[src/rtl/ctrl_seq_pkg.sv]
// Shared encodings for the javk-cpu sequenced controller: opcodes, condition
// codes, ALU flag positions and controller state encodings.
package ctrl_seq_pkg;

   localparam int OPCODE_W              = 4;
   localparam int OPCODE_ARITHMETIC_BIT = 3;

   localparam int FLAG_Z = 0;
   localparam int FLAG_C = 1;
   localparam int FLAG_N = 2;
   localparam int FLAG_V = 3;

   // Opcodes 0-7 are ALU operations; bit 3 set marks control/memory opcodes.
   typedef enum logic [3:0] {
      OP_ADD = 4'd0,
      OP_SUB = 4'd1,
      OP_AND = 4'd2,
      OP_OR  = 4'd3,
      OP_XOR = 4'd4,
      OP_SHL = 4'd5,
      OP_SHR = 4'd6,
      OP_NOT = 4'd7,
      OP_JMP = 4'd8,
      OP_JPL = 4'd9,
      OP_MVA = 4'd10,
      OP_MVB = 4'd11,
      OP_LNL = 4'd12,
      OP_LNH = 4'd13,
      OP_LDB = 4'd14,
      OP_STB = 4'd15
   } opcode_e;

   typedef enum logic [3:0] {
      CC_EQ = 4'd0,
      CC_NE = 4'd1,
      CC_HS = 4'd2,
      CC_LO = 4'd3,
      CC_MI = 4'd4,
      CC_PL = 4'd5,
      CC_VS = 4'd6,
      CC_VC = 4'd7,
      CC_HI = 4'd8,
      CC_LS = 4'd9,
      CC_GE = 4'd10,
      CC_LT = 4'd11,
      CC_GT = 4'd12,
      CC_LE = 4'd13,
      CC_AL = 4'd14,
      CC_NV = 4'd15
   } cond_e;

   typedef enum logic [2:0] {
      ST_FETCH  = 3'd0,
      ST_DECODE = 3'd1,
      ST_EXEC   = 3'd2,
      ST_MEM    = 3'd3,
      ST_HALT   = 3'd4
   } ctrl_state_e;

   function automatic logic is_mem_op(input logic [OPCODE_W-1:0] op);
      return (op == OP_LDB) || (op == OP_STB);
   endfunction

endpackage

[src/rtl/ctrl_seq_cond_eval.sv]
// Branch condition evaluator: maps a 4-bit condition code and the latched
// ALU flags to a single taken/not-taken result.
module ctrl_seq_cond_eval
   import ctrl_seq_pkg::*;
#(
   parameter int FLAG_W = 4
) (
   input  logic [3:0]        cond,
   input  logic [FLAG_W-1:0] flags,
   output logic              result
);

   logic z;
   logic c;
   logic n;
   logic v;

   assign z = flags[FLAG_Z];
   assign c = flags[FLAG_C];
   assign n = flags[FLAG_N];
   assign v = flags[FLAG_V];

   always_comb begin
      result = 1'b0;
      case (cond_e'(cond))
         CC_EQ: result = z;
         CC_NE: result = ~z;
         CC_HS: result = c;
         CC_LO: result = ~c;
         CC_MI: result = n;
         CC_PL: result = ~n;
         CC_VS: result = v;
         CC_VC: result = ~v;
         CC_HI: result = c & ~z;
         CC_LS: result = ~c | z;
         CC_GE: result = ~(n ^ v);
         CC_LT: result = n ^ v;
         CC_GT: result = ~z & ~(n ^ v);
         CC_LE: result = z | (n ^ v);
         CC_AL: result = 1'b1;
         CC_NV: result = 1'b0;
      endcase
   end

endmodule

[src/rtl/ctrl_seq.sv]
// Sequenced FETCH/DECODE/EXEC/MEM controller with instruction register, flag
// latch, branch evaluation and a memory-timeout fault that parks in HALT.
module ctrl_seq
   import ctrl_seq_pkg::*;
#(
   parameter int INSTR_W     = 8,
   parameter int FLAG_W      = 4,
   parameter int MEM_TIMEOUT = 15
) (
   input  logic               clk,
   input  logic               rst_n,
   input  logic [INSTR_W-1:0] instr,
   input  logic               instr_valid,
   output logic               instr_ready,
   input  logic [FLAG_W-1:0]  alu_flags,
   input  logic               mem_ack,
   output logic [2:0]         alu_op,
   output logic [3:0]         alu_shamt,
   output logic               alu_en,
   output logic [FLAG_W-1:0]  flags_q,
   output logic               branch,
   output logic               jmp,
   output logic               jpl,
   output logic               mva,
   output logic               mvb,
   output logic               nibble_read,
   output logic               nibble_hl,
   output logic [3:0]         nibble_out,
   output logic [3:0]         reg_sel,
   output logic [3:0]         addr_offset,
   output logic [1:0]         reg16_dst,
   output logic [1:0]         reg16_src,
   output logic               mem_req,
   output logic               we,
   output logic               pc_inc,
   output logic               fault
);

   localparam int TCNT_W = $clog2(MEM_TIMEOUT + 1);
   // The MEM cycle that sees tcnt at this value is the last one allowed.
   localparam logic [TCNT_W-1:0] TCNT_LAST = TCNT_W'(MEM_TIMEOUT - 1);

   ctrl_state_e         state_q;
   ctrl_state_e         state_d;
   logic [INSTR_W-1:0]  ir_q;
   logic [INSTR_W-1:0]  ir_d;
   logic [FLAG_W-1:0]   flags_d;
   logic [TCNT_W-1:0]   tcnt_q;
   logic [TCNT_W-1:0]   tcnt_d;
   logic                branch_q;
   logic                branch_d;
   logic                alu_upd_q;
   logic                alu_upd_d;

   logic [OPCODE_W-1:0] opcode;
   logic [3:0]          operand;
   logic                cond_res;

   assign opcode  = ir_q[INSTR_W-1 -: OPCODE_W];
   assign operand = ir_q[3:0];

   ctrl_seq_cond_eval #(
      .FLAG_W (FLAG_W)
   ) u_cond_eval (
      .cond   (operand),
      .flags  (flags_q),
      .result (cond_res)
   );

   // Operand slices are plain views of the instruction register.
   assign alu_op      = opcode[2:0];
   assign alu_shamt   = operand;
   assign nibble_out  = operand;
   assign reg_sel     = operand;
   assign addr_offset = operand;
   assign reg16_dst   = operand[3:2];
   assign reg16_src   = operand[1:0];
   assign nibble_hl   = (opcode == OP_LNH);
   assign branch      = branch_q;

   always_comb begin
      state_d     = state_q;
      ir_d        = ir_q;
      tcnt_d      = tcnt_q;
      branch_d    = branch_q;
      instr_ready = 1'b0;
      alu_en      = 1'b0;
      jmp         = 1'b0;
      jpl         = 1'b0;
      mva         = 1'b0;
      mvb         = 1'b0;
      nibble_read = 1'b0;
      mem_req     = 1'b0;
      we          = 1'b0;
      pc_inc      = 1'b0;
      fault       = 1'b0;

      case (state_q)
         ST_FETCH: begin
            instr_ready = 1'b1;
            if (instr_valid) begin
               ir_d    = instr;
               state_d = ST_DECODE;
            end
         end
         ST_DECODE: begin
            branch_d = cond_res;
            state_d  = ST_EXEC;
         end
         ST_EXEC: begin
            alu_en      = ~opcode[OPCODE_ARITHMETIC_BIT];
            jmp         = (opcode == OP_JMP);
            jpl         = (opcode == OP_JPL);
            mva         = (opcode == OP_MVA);
            mvb         = (opcode == OP_MVB);
            nibble_read = (opcode == OP_LNL) || (opcode == OP_LNH);
            if (is_mem_op(opcode)) begin
               tcnt_d  = '0;
               state_d = ST_MEM;
            end else begin
               pc_inc  = 1'b1;
               state_d = ST_FETCH;
            end
         end
         ST_MEM: begin
            mem_req = 1'b1;
            we      = (opcode == OP_STB);
            // An ack in the final allowed cycle still completes normally.
            if (mem_ack) begin
               pc_inc  = 1'b1;
               state_d = ST_FETCH;
            end else begin
               tcnt_d = tcnt_q + TCNT_W'(1);
               if (tcnt_q == TCNT_LAST) begin
                  state_d = ST_HALT;
               end
            end
         end
         ST_HALT: begin
            fault = 1'b1;
         end
         default: begin
            state_d = ST_FETCH;
         end
      endcase

      // Flags are captured the cycle after the ALU strobe, when the ALU result is live.
      alu_upd_d = alu_en;
      flags_d   = alu_upd_q ? alu_flags : flags_q;
   end

   always_ff @(posedge clk) begin
      if (!rst_n) begin
         state_q   <= ST_FETCH;
         ir_q      <= '0;
         flags_q   <= '0;
         tcnt_q    <= '0;
         branch_q  <= 1'b0;
         alu_upd_q <= 1'b0;
      end else begin
         state_q   <= state_d;
         ir_q      <= ir_d;
         flags_q   <= flags_d;
         tcnt_q    <= tcnt_d;
         branch_q  <= branch_d;
         alu_upd_q <= alu_upd_d;
      end
   end

endmodule

[config.mk]
export PLATFORM = asap7
export DESIGN_NAME = ctrl_seq
export DESIGN_NICKNAME = d
export VERILOG_FILES = /design/src/rtl/ctrl_seq_pkg.sv /design/src/rtl/ctrl_seq_cond_eval.sv /design/src/rtl/ctrl_seq.sv
export SDC_FILE = /design/constraint.sdc
export NUM_CORES = 1
export LEC_CHECK = 0
export ABC_CLOCK_PERIOD_IN_PS = 312
export BUFFER_PORTS_ARGS = -buffer_cell BUFx2_ASAP7_75t_R
export CORE_ASPECT_RATIO = 1.5
export CORE_MARGIN = 1
export CORE_UTILIZATION = 54
export CORNER = BC
export CTS_BUF_LIST = BUFx4_ASAP7_75t_R BUFx8_ASAP7_75t_R BUFx16f_ASAP7_75t_R
export DETAILED_ROUTE_END_ITERATION = 10
export PLACE_DENSITY = 0.83
export SLEW_MARGIN = 0
export SYNTH_ARGS = -nofsm -noshare
export SYNTH_HDL_FRONTEND = slang
export SYNTH_SLANG_ARGS = --single-unit
[constraint.sdc]
# times in ps, capacitances in fF
create_clock -name clk -period 312 [get_ports clk]
set_input_delay 31.2 -clock clk [delete_from_list [all_inputs] [get_ports clk]]
set_output_delay 31.2 -clock clk [all_outputs]
set_load 5 [all_outputs]
# Yosys cells after proc, flatten, opt, wreduce, memory -nomap -nowiden
# Index checks and enable logic that the tools add are counted.
[totals]
regBits = 21
latchBits = 0
ram_bits = 0
mem_bits_ro = 0
inputBits = 16
output_inout_bits = 40
word_cells = 81
memories = 0
[classes]
addsub = 1
n_mul = 0
n_div = 0
magnitude_cmp = 0
eq_ne = 32
shift = 0
muxes = 22
n_bitwise = 12
n_reduce_logical = 8
[ops]
columns = ["operator", "count"]
rows = [
  ["4-bit == test, second input constant", 17],
  ["4-bit by 3-bit == test with 1-bit output, second input constant", 4],
  ["1-bit case mux with 16 select lines", 1],
  ["3-bit case mux with 5 select lines", 1],
  ["1-bit two-way mux", 12],
  ["3-bit two-way mux", 3],
  ["4-bit by 2-bit == test with 1-bit output, second input constant", 2],
  ["4-bit two-way mux", 2],
  ["4-bit case mux with 2 select lines", 1],
  ["1-bit NOT", 7],
  ["3-bit by 2-bit == test with 1-bit output, second input constant", 2],
  ["2-bit != test, second input constant", 3],
  ["3-bit AND reduction", 2],
  ["4-bit by 1-bit adder with 4-bit output, second input constant", 1],
  ["4-bit by 1-bit == test with 1-bit output, second input constant", 1],
  ["4-bit zero test", 1],
  ["3-bit by 1-bit == test with 1-bit output, second input constant", 1],
  ["3-bit == test, second input constant", 1],
  ["3-bit zero test", 1],
  ["3-bit != test, second input constant", 1],
  ["1-bit AND", 2],
  ["1-bit logical OR", 2],
  ["2-bit two-way mux", 1],
  ["1-bit bitwise OR", 2],
  ["other kinds (4)", 4],
]

# Longest topological paths before layout
# Gate-level depths: netlist of the first run.
[logic_depth]
word_depth = 4
depth_mapped = 6
mapped_depth_nobuf = 5

# Hierarchy
# A second synthesis of the first run with hierarchy kept.
[hier_totals]
hier_cells = 184
area_unflattened_um2 = 20.791
[by_module_without_submodules]
columns = ["mod", "instances", "cells_each", "area_each_um2", "seq_area_each_um2"]
rows = [
  ["ctrl_seq", 1, 151, 17.409, 6.124],
  ["ctrl_seq_cond_eval", 1, 33, 3.383, 0.000],
]

# Least setup slack after synthesis of the first run
# Ideal clock, no wire load.
[synth_timing]
path_kind = "register to register"
start = "reg state_q[2]"
end = "reg tcnt_q[2]"
setup_ps = 15.2
arrival_time_ps = 164.1
required_ps = 296.8
setup_slack_ps = 132.7
stages_incl_launch_ff = 7
n_path_buf = 1
synth_period_minus_slack_ps = 179.3
cell_sequence = "DFFHQNx1 BUFx6f INVx2 OR4x2 OR3x1 XOR2x2 AND3x2"
[synth_between]
elab_chain_cells = 3
word_cells_on_any_way = 7
cone_classes = "eq/ne (4); mux (1); reduce/logical (2)"
[synth_lines]
columns = ["item", "line_no", "source"]
rows = [
  ["start: declaration", "ctrl_seq.sv:43", "ctrl_state_e state_q;"],
  ["start signal: assignment", "ctrl_seq.sv:161", "state_q <= state_d;"],
  ["3-bit by 2-bit == test with 1-bit output", "ctrl_seq.sv:98", "case (state_q)"],
  ["2-bit != test (no line) / 2-bit nonzero test (equally long branches)", "-", ""],
  ["3-bit AND reduction (no line)", "-", ""],
  ["end signal: assignment", "ctrl_seq.sv:164", "tcnt_q <= tcnt_d;"],
  ["end: declaration", "ctrl_seq.sv:48", "logic [TCNT_W-1:0] tcnt_q;"],
]
# Parallel ways exist; a longest one is shown, timed or not.
# A chain may end at the register's enable or synchronous reset.

# Worst setup path after layout of the first run
[layout_timing]
start = "reg state_q[1]"
end = "out mvb"
[layout_between]
elab_chain_cells = 2
[layout_lines]
columns = ["item", "line_no", "source"]
rows = [
  ["3-bit by 2-bit == test with 1-bit output", "ctrl_seq.sv:98", ""],
  ["1-bit two-way mux", "ctrl_seq.sv:98", ""],
  ["end: declaration", "ctrl_seq.sv:25", "output logic mvb,"],
]
# Every way passes these cells.

==> results of run 1 <==
==> placed cells by master (no fill, tap or decap), drive strengths merged <==
cell     n
NAND2    8
NOR2     4
AND2     5
OR3      7
BUF     59
XNOR2    2
AOI211   2
AOI21    1
OR5      1
OA21     1
OAI21    3
INV     23
OA31     1
AO21    11
AO221    2
DFFHQN  21
AO22     2
AND4     4
AND3    18
OR4      3
OA211   18
XOR2     1
AND5     1
AO32     1
==> registers in the layout, summed over array words and instances (netlist names) <==
signal / count
alu_upd_q: 1
tcnt_q: 4
flags_q: 4
state_q: 3
branch: 1
ir_q: 8
==> kinds of logic (layout without fill, tap and decap cells) <==
kind of cell | Yosys count | count (layout) | synth area share (%)
buf+inv | 56 | 82 | 18.3
compound gates | 42 | 42 | 24.6
xor+xnor | 3 | 3 | 2.51
flops | 21 | 21 | 31.0
simple gates | 51 | 51 | 23.6
==> worst reg2reg max path: cells and delay by family, from the launching register on <==
kind | cells | stage delay [ps]
and+or+nand+nor | 3 | 87
DFF | 1 | 59
xor gates and xnor gates | 1 | 26
buffers and inverters | 1 | 12
==> routing by layer <==
layer	vias up	track usage, %	part of all wire (%)
M5	0	3.96	6.0
M1	628	-	-
M4	33	2.45	9.7
M6	0	0	0
M3	129	18.5	56
M2	815	12.9	28
M7	-	0	0
==> cell type report <==
class / count / area (µm²) / area share [%]
inverter: 23 / 1.09 / 4.71
clock buffer: 4 / 0.408 / 1.76
multi-input combinational: 96 / 10.0 / 43.2
sequential: 21 / 6.12 / 26.3
tap: 54 / 1.57 / 6.78
timing repair buffer: 55 / 4.01 / 17.3
==> stage by stage <==
step	cell area [µm²]	worst slack, ps	power [mW]	hold slack, ps	utilization (%)
CTS	23.2	80.8	0.322	10.2	64.9
detailed placement	22.8	119	0.263	46.6	63.7
floorplan	19.8	133	0.248	41.9	-
global placement	22.8	122	0.260	46.2	63.7
global route	23.2	74.1	0.329	9.13	64.9
finish	23.2	78.7	0.321	10.5	64.9
==> where the power goes <==
part | switching (mW) | internal, mW | total [mW]
Clock | 0.0309 | 0.0307 | 0.0617
Combinational | 0.0737 | 0.0537 | 0.127
Sequential | 0.0163 | 0.116 | 0.132
Total | 0.121 | 0.200 | 0.321
==> worst paths after layout <==
kind | cells past startpoint | start | end
setup reg to reg | 5 | state_q[2] | tcnt_q[2]
hold reg to reg | 1 | ir_q[7] | alu_upd_q
setup / recovery | 5 | state_q[1] | mvb
hold / removal | 2 | instr[4] | ir_q[4]
==> reports/metrics.yaml, run 1 <==
status:
  outcome: "finished, final reports clean"
synthesis:
  synth_cell_type_count: 30
  yosysMostFrequentCell: "BUFx2"
  synth_area_um2: 19.8
  synth.yosys.warnings: 1
  ys_ff_latch: 21
  synth_fp_nets: 189
  synth_area_leaders: "DFFHQNx1 31%, BUFx2 11%, OA211x2 11%"
  syn_avg_cell_area_um2: 0.114
  yosys.area.top_type: "DFFHQNx1"
  ys_seq_area_share_pct: 31.0
  synth_top_area_share_pct: 31.0
  async_flop_share_pct: 0
  yosys_most_used_dff: "DFFHQNx1"
  syn_inst: 173
  ys_top_cells_by_count: "29 x BUFx2, 21 x DFFHQNx1, 18 x OA211x2"
worst_setup_path:
  cp.required_ps: 281
  path_class: "reg2out"
  cp_top_family: "simple AND/OR/NAND/NOR gates"
  endpoint_kind: "output port"
  crit_fanout: 7
  cp_slowest_stage_delay_ps: 53
  path_buf_inv: 2
  start_kind: "flop"
  ff2ff_setup_slack_ps: 122
  worstPathCellList: "INVx1 -> AND3x1 -> AND3x1 -> AND3x1 -> BUFx2"
  crit_arrival_ps: 202
  worst_path_most_repeated_cell: "AND3x1"
  cp_slowest_cell: "DFFHQNx1"
clock_network:
  cts_made_buffers: 3
  cts_resized: 0
  clockBufferDepth: 2
  post-cts-setup-buffers: 0
  cts_hold_buf: 0
  clock-sinks: 21
  clock_latency_ps: 39
  clk_pin_slew_worst_paths_ps: 17
  cts_tree: "built"
  h-tree-depth: 1
  root_buffer: "BUFx4"
detailed_routing:
  postRouteAntennaNets: 0
  wl_um: 431
  drtIter0Drc: 45
  m4WireLength_um: 42
  wl_m2_um: 121
  dr.pass1.iters: 2
  wl_per_cell_um: 1.70
  m3_length_um: 240
  drc: 0
  vias_per_cell: 6.34
  vias: 1605
pwr:
  leakage_nw: 13.6
  irDropWorstVdd_v: 0.00413
  powerDensity_nw_per_um2: 13800
placed_design:
  dp_hpwl_um: 352
  routabilityCongestion: 0.544
  place_inst: 249
  port_buffers: 55
hold_path:
  hp-class: "in2reg"
die:
  core_um2: 35.8
  dieArea_um2: 65.3
  die_w_um: 6.94
  start_util_pct: 55.2
  ios: 56
  die_h_um: 9.41
  row_count: 27
timing:
  slew_headroom_pct: 80.3
  period_minus_slack_ps: 233
  clock_skew_ps: 1.88
  fmax_mhz: 4290
  rsz0062_at_grt: "no"
  report.final.slew_viol_count: 0
  worst_slew_pin_slew_ps: 63.1
  hold_violations: 0
  finalSetupTns_ps: 0
  final-setup-viol-count: 0
  period_share_pct: 74.8
grt:
  grt_pass1_wl_um: 669
  grt_max_degree: 22
  grt_pass1_vias: 1569
  grt_usage_pct: 7.88
  grt_overflow: 0
flow_run:
  max_cap_violations: 0
final_layout:
  drive_gt1_share_pct: 47.7
  fin_nets: 216
  fillers: 212
  diodes: 0
  area_growth_pct: 17.6
  fin_cells: 253
Note: power is estimated with default switching activity, not from simulation.
==> inputs of run 2 (changes only) <==
ABC_CLOCK_PERIOD_IN_PS = 230   (was 312)
CORE_UTILIZATION = 51   (was 54)
PLACE_DENSITY = 0.79   (was 0.83)
clock period = 230 ps   (was 312 ps; I/O delays follow)
==> reports/metrics.yaml, run 2 (synthesized netlist as in run 1, its figures left out) <==
status:
  outcome: "finished, final reports clean"  # unchanged
timing:
  rsz0062_at_grt: "no"  # unchanged
  period_share_pct: 97.5
  hold_violations: 0  # unchanged
  report.final.slew_viol_count: 0  # unchanged
  slew_headroom_pct: 80.5  # was 80.3%
  clock_skew_ps: 1.96  # was 1.88 ps
  finalSetupTns_ps: 0  # unchanged
  final-setup-viol-count: 0  # unchanged
  holdWs_ps: 1.71  # was 10.5 ps
  period_minus_slack_ps: 224
  fmax_mhz: 4460
  worst_slew_pin_slew_ps: 62.5  # was 63.1 ps
detailed_routing:
  dr.pass1.iters: 2  # unchanged
  drc: 0  # unchanged
  postRouteAntennaNets: 0  # unchanged
  vias_per_cell: 6.26  # was 6.34
  vias: 1583  # was 1605
  wl_um: 415  # was 431 µm
  drtIter0Drc: 47  # was 45
  wl_per_cell_um: 1.64  # was 1.70 µm
final_layout:
  area_growth_pct: 17.4  # was 17.6%
  diodes: 0  # unchanged
  reg_top3: "ir_q (8), flags_q (4), tcnt_q (4)"  # unchanged
  drive_gt1_share_pct: 48.2  # was 47.7%
  largest-register: "ir_q"  # unchanged
  fin_nets: 216  # unchanged
  final_util_pct: 63.4  # was 64.9%
  fillers: 227  # was 212
  final_common_cell: "BUFx2"  # unchanged
  final_cell_mix: "55 x BUFx2, 20 x DFFHQNx1, 18 x OA211x2, 17 x INVx1, 17 x AND3x1"  # was 55 x BUFx2, 21 x DFFHQNx1, 18 x OA211x2, 17 x INVx1, 17 x AND3x1
  largest_reg_flops: 8  # unchanged
die:
  dieArea_um2: 68.2  # was 65.3 µm²
  core_um2: 36.6  # was 35.8 µm²
  ios: 56  # unchanged
  start_util_pct: 54.0  # was 55.2%
  die_h_um: 9.63  # was 9.41 µm
  die_w_um: 7.08  # was 6.94 µm
  row_count: 27  # unchanged
clock_network:
  clk_pin_slew_worst_paths_ps: 18  # was 17 ps
  cts_tree: "built"  # unchanged
  clock_latency_ps: 40  # was 39 ps
  cts_made_buffers: 3  # unchanged
  clockBufferDepth: 2  # unchanged
  h-tree-depth: 1  # unchanged
  clock-sinks: 21  # unchanged
  root_buffer: "BUFx4"  # unchanged
  post-cts-setup-buffers: 0  # unchanged
grt:
  grt_pass1_wl_um: 677  # was 669 µm
  grt_usage_pct: 7.60  # was 7.88%
  grt_pass1_vias: 1580  # was 1569
  grt_max_degree: 22  # unchanged
  grt_overflow: 0  # unchanged
worst_setup_path:
  crit_end: "jpl"  # was mvb
  ff2ff_setup_slack_ps: 38  # was 122 ps
  r2r-start: "state_q[2]"  # unchanged
  crit_start: "state_q[1]"  # unchanged
  crit_arrival_ps: 201  # was 202 ps
  start_kind: "flop"  # unchanged
  cp.required_ps: 207  # was 281 ps
  endpoint_kind: "output port"  # unchanged
  ff2ff_path_depth: 5  # unchanged
  crit_fanout: 7  # unchanged
  worstReg2RegEnd: "tcnt_q[2]"  # unchanged
  path_class: "reg2out"  # unchanged
placed_design:
  routabilityCongestion: 0.534  # was 0.544
  port_buffers: 55  # unchanged
  dp_hpwl_um: 340  # was 352 µm
pwr:
  leakage_nw: 13.6  # about the same
  powerDensity_nw_per_um2: 18400  # was 13800 nW/µm²
  irDropWorstVdd_v: 0.00643  # was 0.00413 V
hold_path:
  hold_depth: 2  # unchanged
  hp-class: "in2reg"  # unchanged
flow_run:
  max_cap_violations: 0  # unchanged
-- run 2: changes by cell type in the layout (fill, tap and decap cells not counted), sizes merged --
| cell | delta |
|---|---|
| INV | +1 |
| BUF | -1 |
-- run 2: where the power goes --
group | internal [mW] | switching [mW]
registers | 0.157 | 0.0218
clock network | 0.0329 | 0.0438
logic | 0.0728 | 0.0994
-- run 2: how the worst min path moves through the flow --
stage / slack [ps] / end / start
2_1_floorplan: 34 / flags_q[0] / alu_flags[0]
6_report: 2 / flags_q[3] / alu_flags[3]
3_5_place_dp: 45 / flags_q[0] / alu_flags[0]
3_3_place_gp: 45 / flags_q[0] / alu_flags[0]
4_1_cts: 2 / flags_q[0] / alu_flags[0]
5_1_grt: 0.5 / flags_q[0] / alu_flags[0]
-- run 2: stage by stage --
stage	setup WS (ps)	total power [mW]	instances	cell area [µm²]
CTS	3.93	0.429	253	23.2
detailed placement	35.2	0.356	249	22.8
finish	5.74	0.428	253	23.2
global route	0.123	0.440	253	23.2
global placement	40.4	0.353	249	22.8
floorplan	50.7	0.337	173	19.8
-- run 2: per-layer routing --
metal | up-vias | wire length, µm | share of wire, % | track usage (%)
M1 | 628 | - | - | -
M2 | 811 | 126 | 30 | 12.9
M3 | 107 | 218 | 53 | 17.6
M4 | 37 | 40 | 9.6 | 3.06
M5 | 0 | 30 | 7.2 | 2.88
M6 | 0 | 0 | 0 | 0
M7 | - | 0 | 0 | 0
-- run 2: layout make-up --
cell class,instances,area (µm²),share of cell area (%)
sequential,21,6.14,26.4
clock buffer,3,0.306,1.32
clock inverter,1,0.0583,0.251
multi-input combinational,96,10.0,43.2
inverter,23,1.09,4.71
tap,54,1.57,6.78
timing repair buffer,55,4.01,17.3
-- run 2: critical path, cell delays in order, from the launching register on --
cell and delay, ps:
DFFHQNx2 54, INVx1 14, AND3x1 27, AND3x1 27, AND3x1 19, BUFx2 20
-- run 2: timing repair --
item / in CTS / in global routing
hold buffers: 0 / 0
endpoints found under the setup margin: 0 / 4
gates resized for setup: 0 / 1
==> inputs of run 3 (changes only) <==
==> constraint.sdc (replaced) <==
# times in ps, capacitances in fF
create_clock -name clk -period 230 [get_ports clk]
set_input_delay 46 -clock clk [delete_from_list [all_inputs] [get_ports clk]]
set_output_delay 46 -clock clk [all_outputs]
set_load 5 [all_outputs]
==> reports/metrics.yaml, run 3 (synthesized netlist as in run 1, its figures left out) <==
status:
  outcome: "finished, final reports clean"  # unchanged
clock_network:
  clock-sinks: 21  # unchanged
  h-tree-depth: 1  # unchanged
  cts_made_buffers: 3  # unchanged
  root_buffer: "BUFx4"  # unchanged
  clk_pin_slew_worst_paths_ps: 18  # about the same
  clock_latency_ps: 39  # was 40 ps
  cts_tree: "built"  # unchanged
  clockBufferDepth: 2  # unchanged
  cts_hold_buf: 0  # unchanged
die:
  core_um2: 36.6  # unchanged
  dieArea_um2: 68.2  # unchanged
  die_w_um: 7.08  # unchanged
  ios: 56  # unchanged
  start_util_pct: 54.0  # unchanged
  row_count: 27  # unchanged
  die_h_um: 9.63  # unchanged
detailed_routing:
  drc: 0  # unchanged
  vias_per_cell: 6.29  # was 6.26
  dr.pass1.iters: 4  # was 2
  drtIter0Drc: 29  # was 47
  vias: 1629  # was 1583
  wl_um: 427  # was 415 µm
  postRouteAntennaNets: 0  # unchanged
  wl_per_cell_um: 1.65  # was 1.64 µm
worst_setup_path:
  path_class: "reg2out"  # unchanged
  cp_slowest_stage_delay_ps: 51  # was 54 ps
  cp_slowest_cell: "DFFHQNx2"  # unchanged
  cp_top_family: "simple AND/OR/NAND/NOR gates"  # unchanged
  start_kind: "flop"  # unchanged
  endpoint_kind: "output port"  # unchanged
  crit_fanout: 6  # was 7
  crit_arrival_ps: 182  # was 201 ps
  worstPathCellList: "OR3x1 -> OR5x1 -> INVx1 -> BUFx2"  # was INVx1 -> AND3x1 -> AND3x1 -> AND3x1 -> BUFx2
  cp.required_ps: 184  # was 207 ps
  path_buf_inv: 2  # unchanged
grt:
  grt_pass1_vias: 1652  # was 1580
  grt_max_degree: 22  # unchanged
  grt_pass1_wl_um: 691  # was 677 µm
  grt_overflow: 0  # unchanged
  grt_usage_pct: 7.71  # was 7.60%
final_layout:
  final_common_cell: "BUFx2"  # unchanged
  reg_top3: "ir_q (8), flags_q (4), tcnt_q (4)"  # unchanged
  final_cell_mix: "51 x BUFx2, 19 x DFFHQNx1, 18 x OA211x2, 17 x INVx1, 15 x AND3x1"  # was 55 x BUFx2, 20 x DFFHQNx1, 18 x OA211x2, 17 x INVx1, 17 x AND3x1
  diodes: 0  # unchanged
  multi_input_area_um2: 10.2  # was 10.0 µm²
  ff_latch_area_um2: 6.15  # was 6.14 µm²
  fin_nets: 222  # was 216
  drive_gt1_share_pct: 51.2  # was 48.2%
  largest-register: "ir_q"  # unchanged
  area_growth_pct: 21.3  # was 17.4%
  largest_reg_flops: 8  # unchanged
  fillers: 220  # was 227
timing:
  report.final.slew_viol_count: 0  # unchanged
  finalSetupTns_ps: 0  # unchanged
  hold_violations: 0  # unchanged
  period_minus_slack_ps: 228  # was 224 ps
  clock_skew_ps: 1.71  # was 1.96 ps
  rsz0062_at_grt: "no"  # unchanged
  slew_headroom_pct: 80.7  # was 80.5%
  holdWs_ps: 25.5  # was 1.71 ps
  worst_slew_pin_slew_ps: 61.6  # was 62.5 ps
  fmax_mhz: 4390  # was 4460 MHz
  period_share_pct: 99.0  # was 97.5%
  final-setup-viol-count: 0  # unchanged
placed_design:
  routabilityCongestion: 0.539  # was 0.534
  dp_hpwl_um: 345  # was 340 µm
  port_buffers: 55  # unchanged
pwr:
  irDropWorstVdd_v: 0.00699  # was 0.00643 V
  powerDensity_nw_per_um2: 18500  # was 18400 nW/µm²
  leakage_nw: 14.7  # was 13.6 nW
hold_path:
  hp-class: "in2reg"  # unchanged
flow_run:
  max_cap_violations: 0  # unchanged
run 3: cell count changes in the layout (fill, tap and decap cells not counted):
cell	previous run	this run
BUFx4	3	4
BUFx3	0	10
AND3x4	0	1
DFFHQNx2	1	2
INVx2	7	6
BUFx2	55	51
DFFHQNx1	20	19
AND3x2	1	2
AND3x1	17	15
run 3: final timing paths:
path              start   endpoint  slack, ps  cells past startpoint
min            instr[6]    ir_q[6]         25                      2
min reg2reg     ir_q[7]  alu_upd_q         47                      1
max             ir_q[5]         we          2                      4
max reg2reg  state_q[0]  tcnt_q[2]         37                      6
run 3: cell type report:
cell class / instances / share of cell area, %
clock buffers: 4 / 1.70
inverters: 23 / 4.56
multi-input cells: 96 / 42.4
flip-flops and latches: 21 / 25.7
well taps: 54 / 6.57
repair buffers: 61 / 19.1
run 3: metal layers:
layer	vias up	track usage [%]	wire length [µm]
M1	640	-	-
M2	852	13.1	122
M3	104	18.1	236
M4	33	2.88	39
M5	0	2.95	27
M6	0	0	0
M7	-	0	0
run 3: timing repair:
action,4_1_cts,5_1_grt
pin swaps,0,0
hold endpoints to repair,0,0
resized for setup,2,7
setup buffers,4,0
setup endpoints to repair,5,5
run 3: where the power goes:
part / total (mW) / switching (mW) / internal, mW
registers: 0.177 / 0.0197 / 0.157
logic: 0.181 / 0.104 / 0.0777
clock network: 0.0855 / 0.0437 / 0.0417
total: 0.443 / 0.167 / 0.276
run 3: per-stage QoR:
step | total power, mW | cell area [µm²] | utilization (%) | instances | worst slack, ps
after floorplan | 0.337 | 19.8 | - | 173 | 41.5
after global placement | 0.355 | 23.0 | 62.8 | 251 | 38.4
after detailed placement | 0.358 | 23.0 | 62.8 | 251 | 36.6
after CTS | 0.442 | 23.8 | 65.0 | 259 | 0.905
after global routing | 0.454 | 24.0 | 65.5 | 259 | 0.136
final | 0.443 | 24.0 | 65.5 | 259 | 2.30
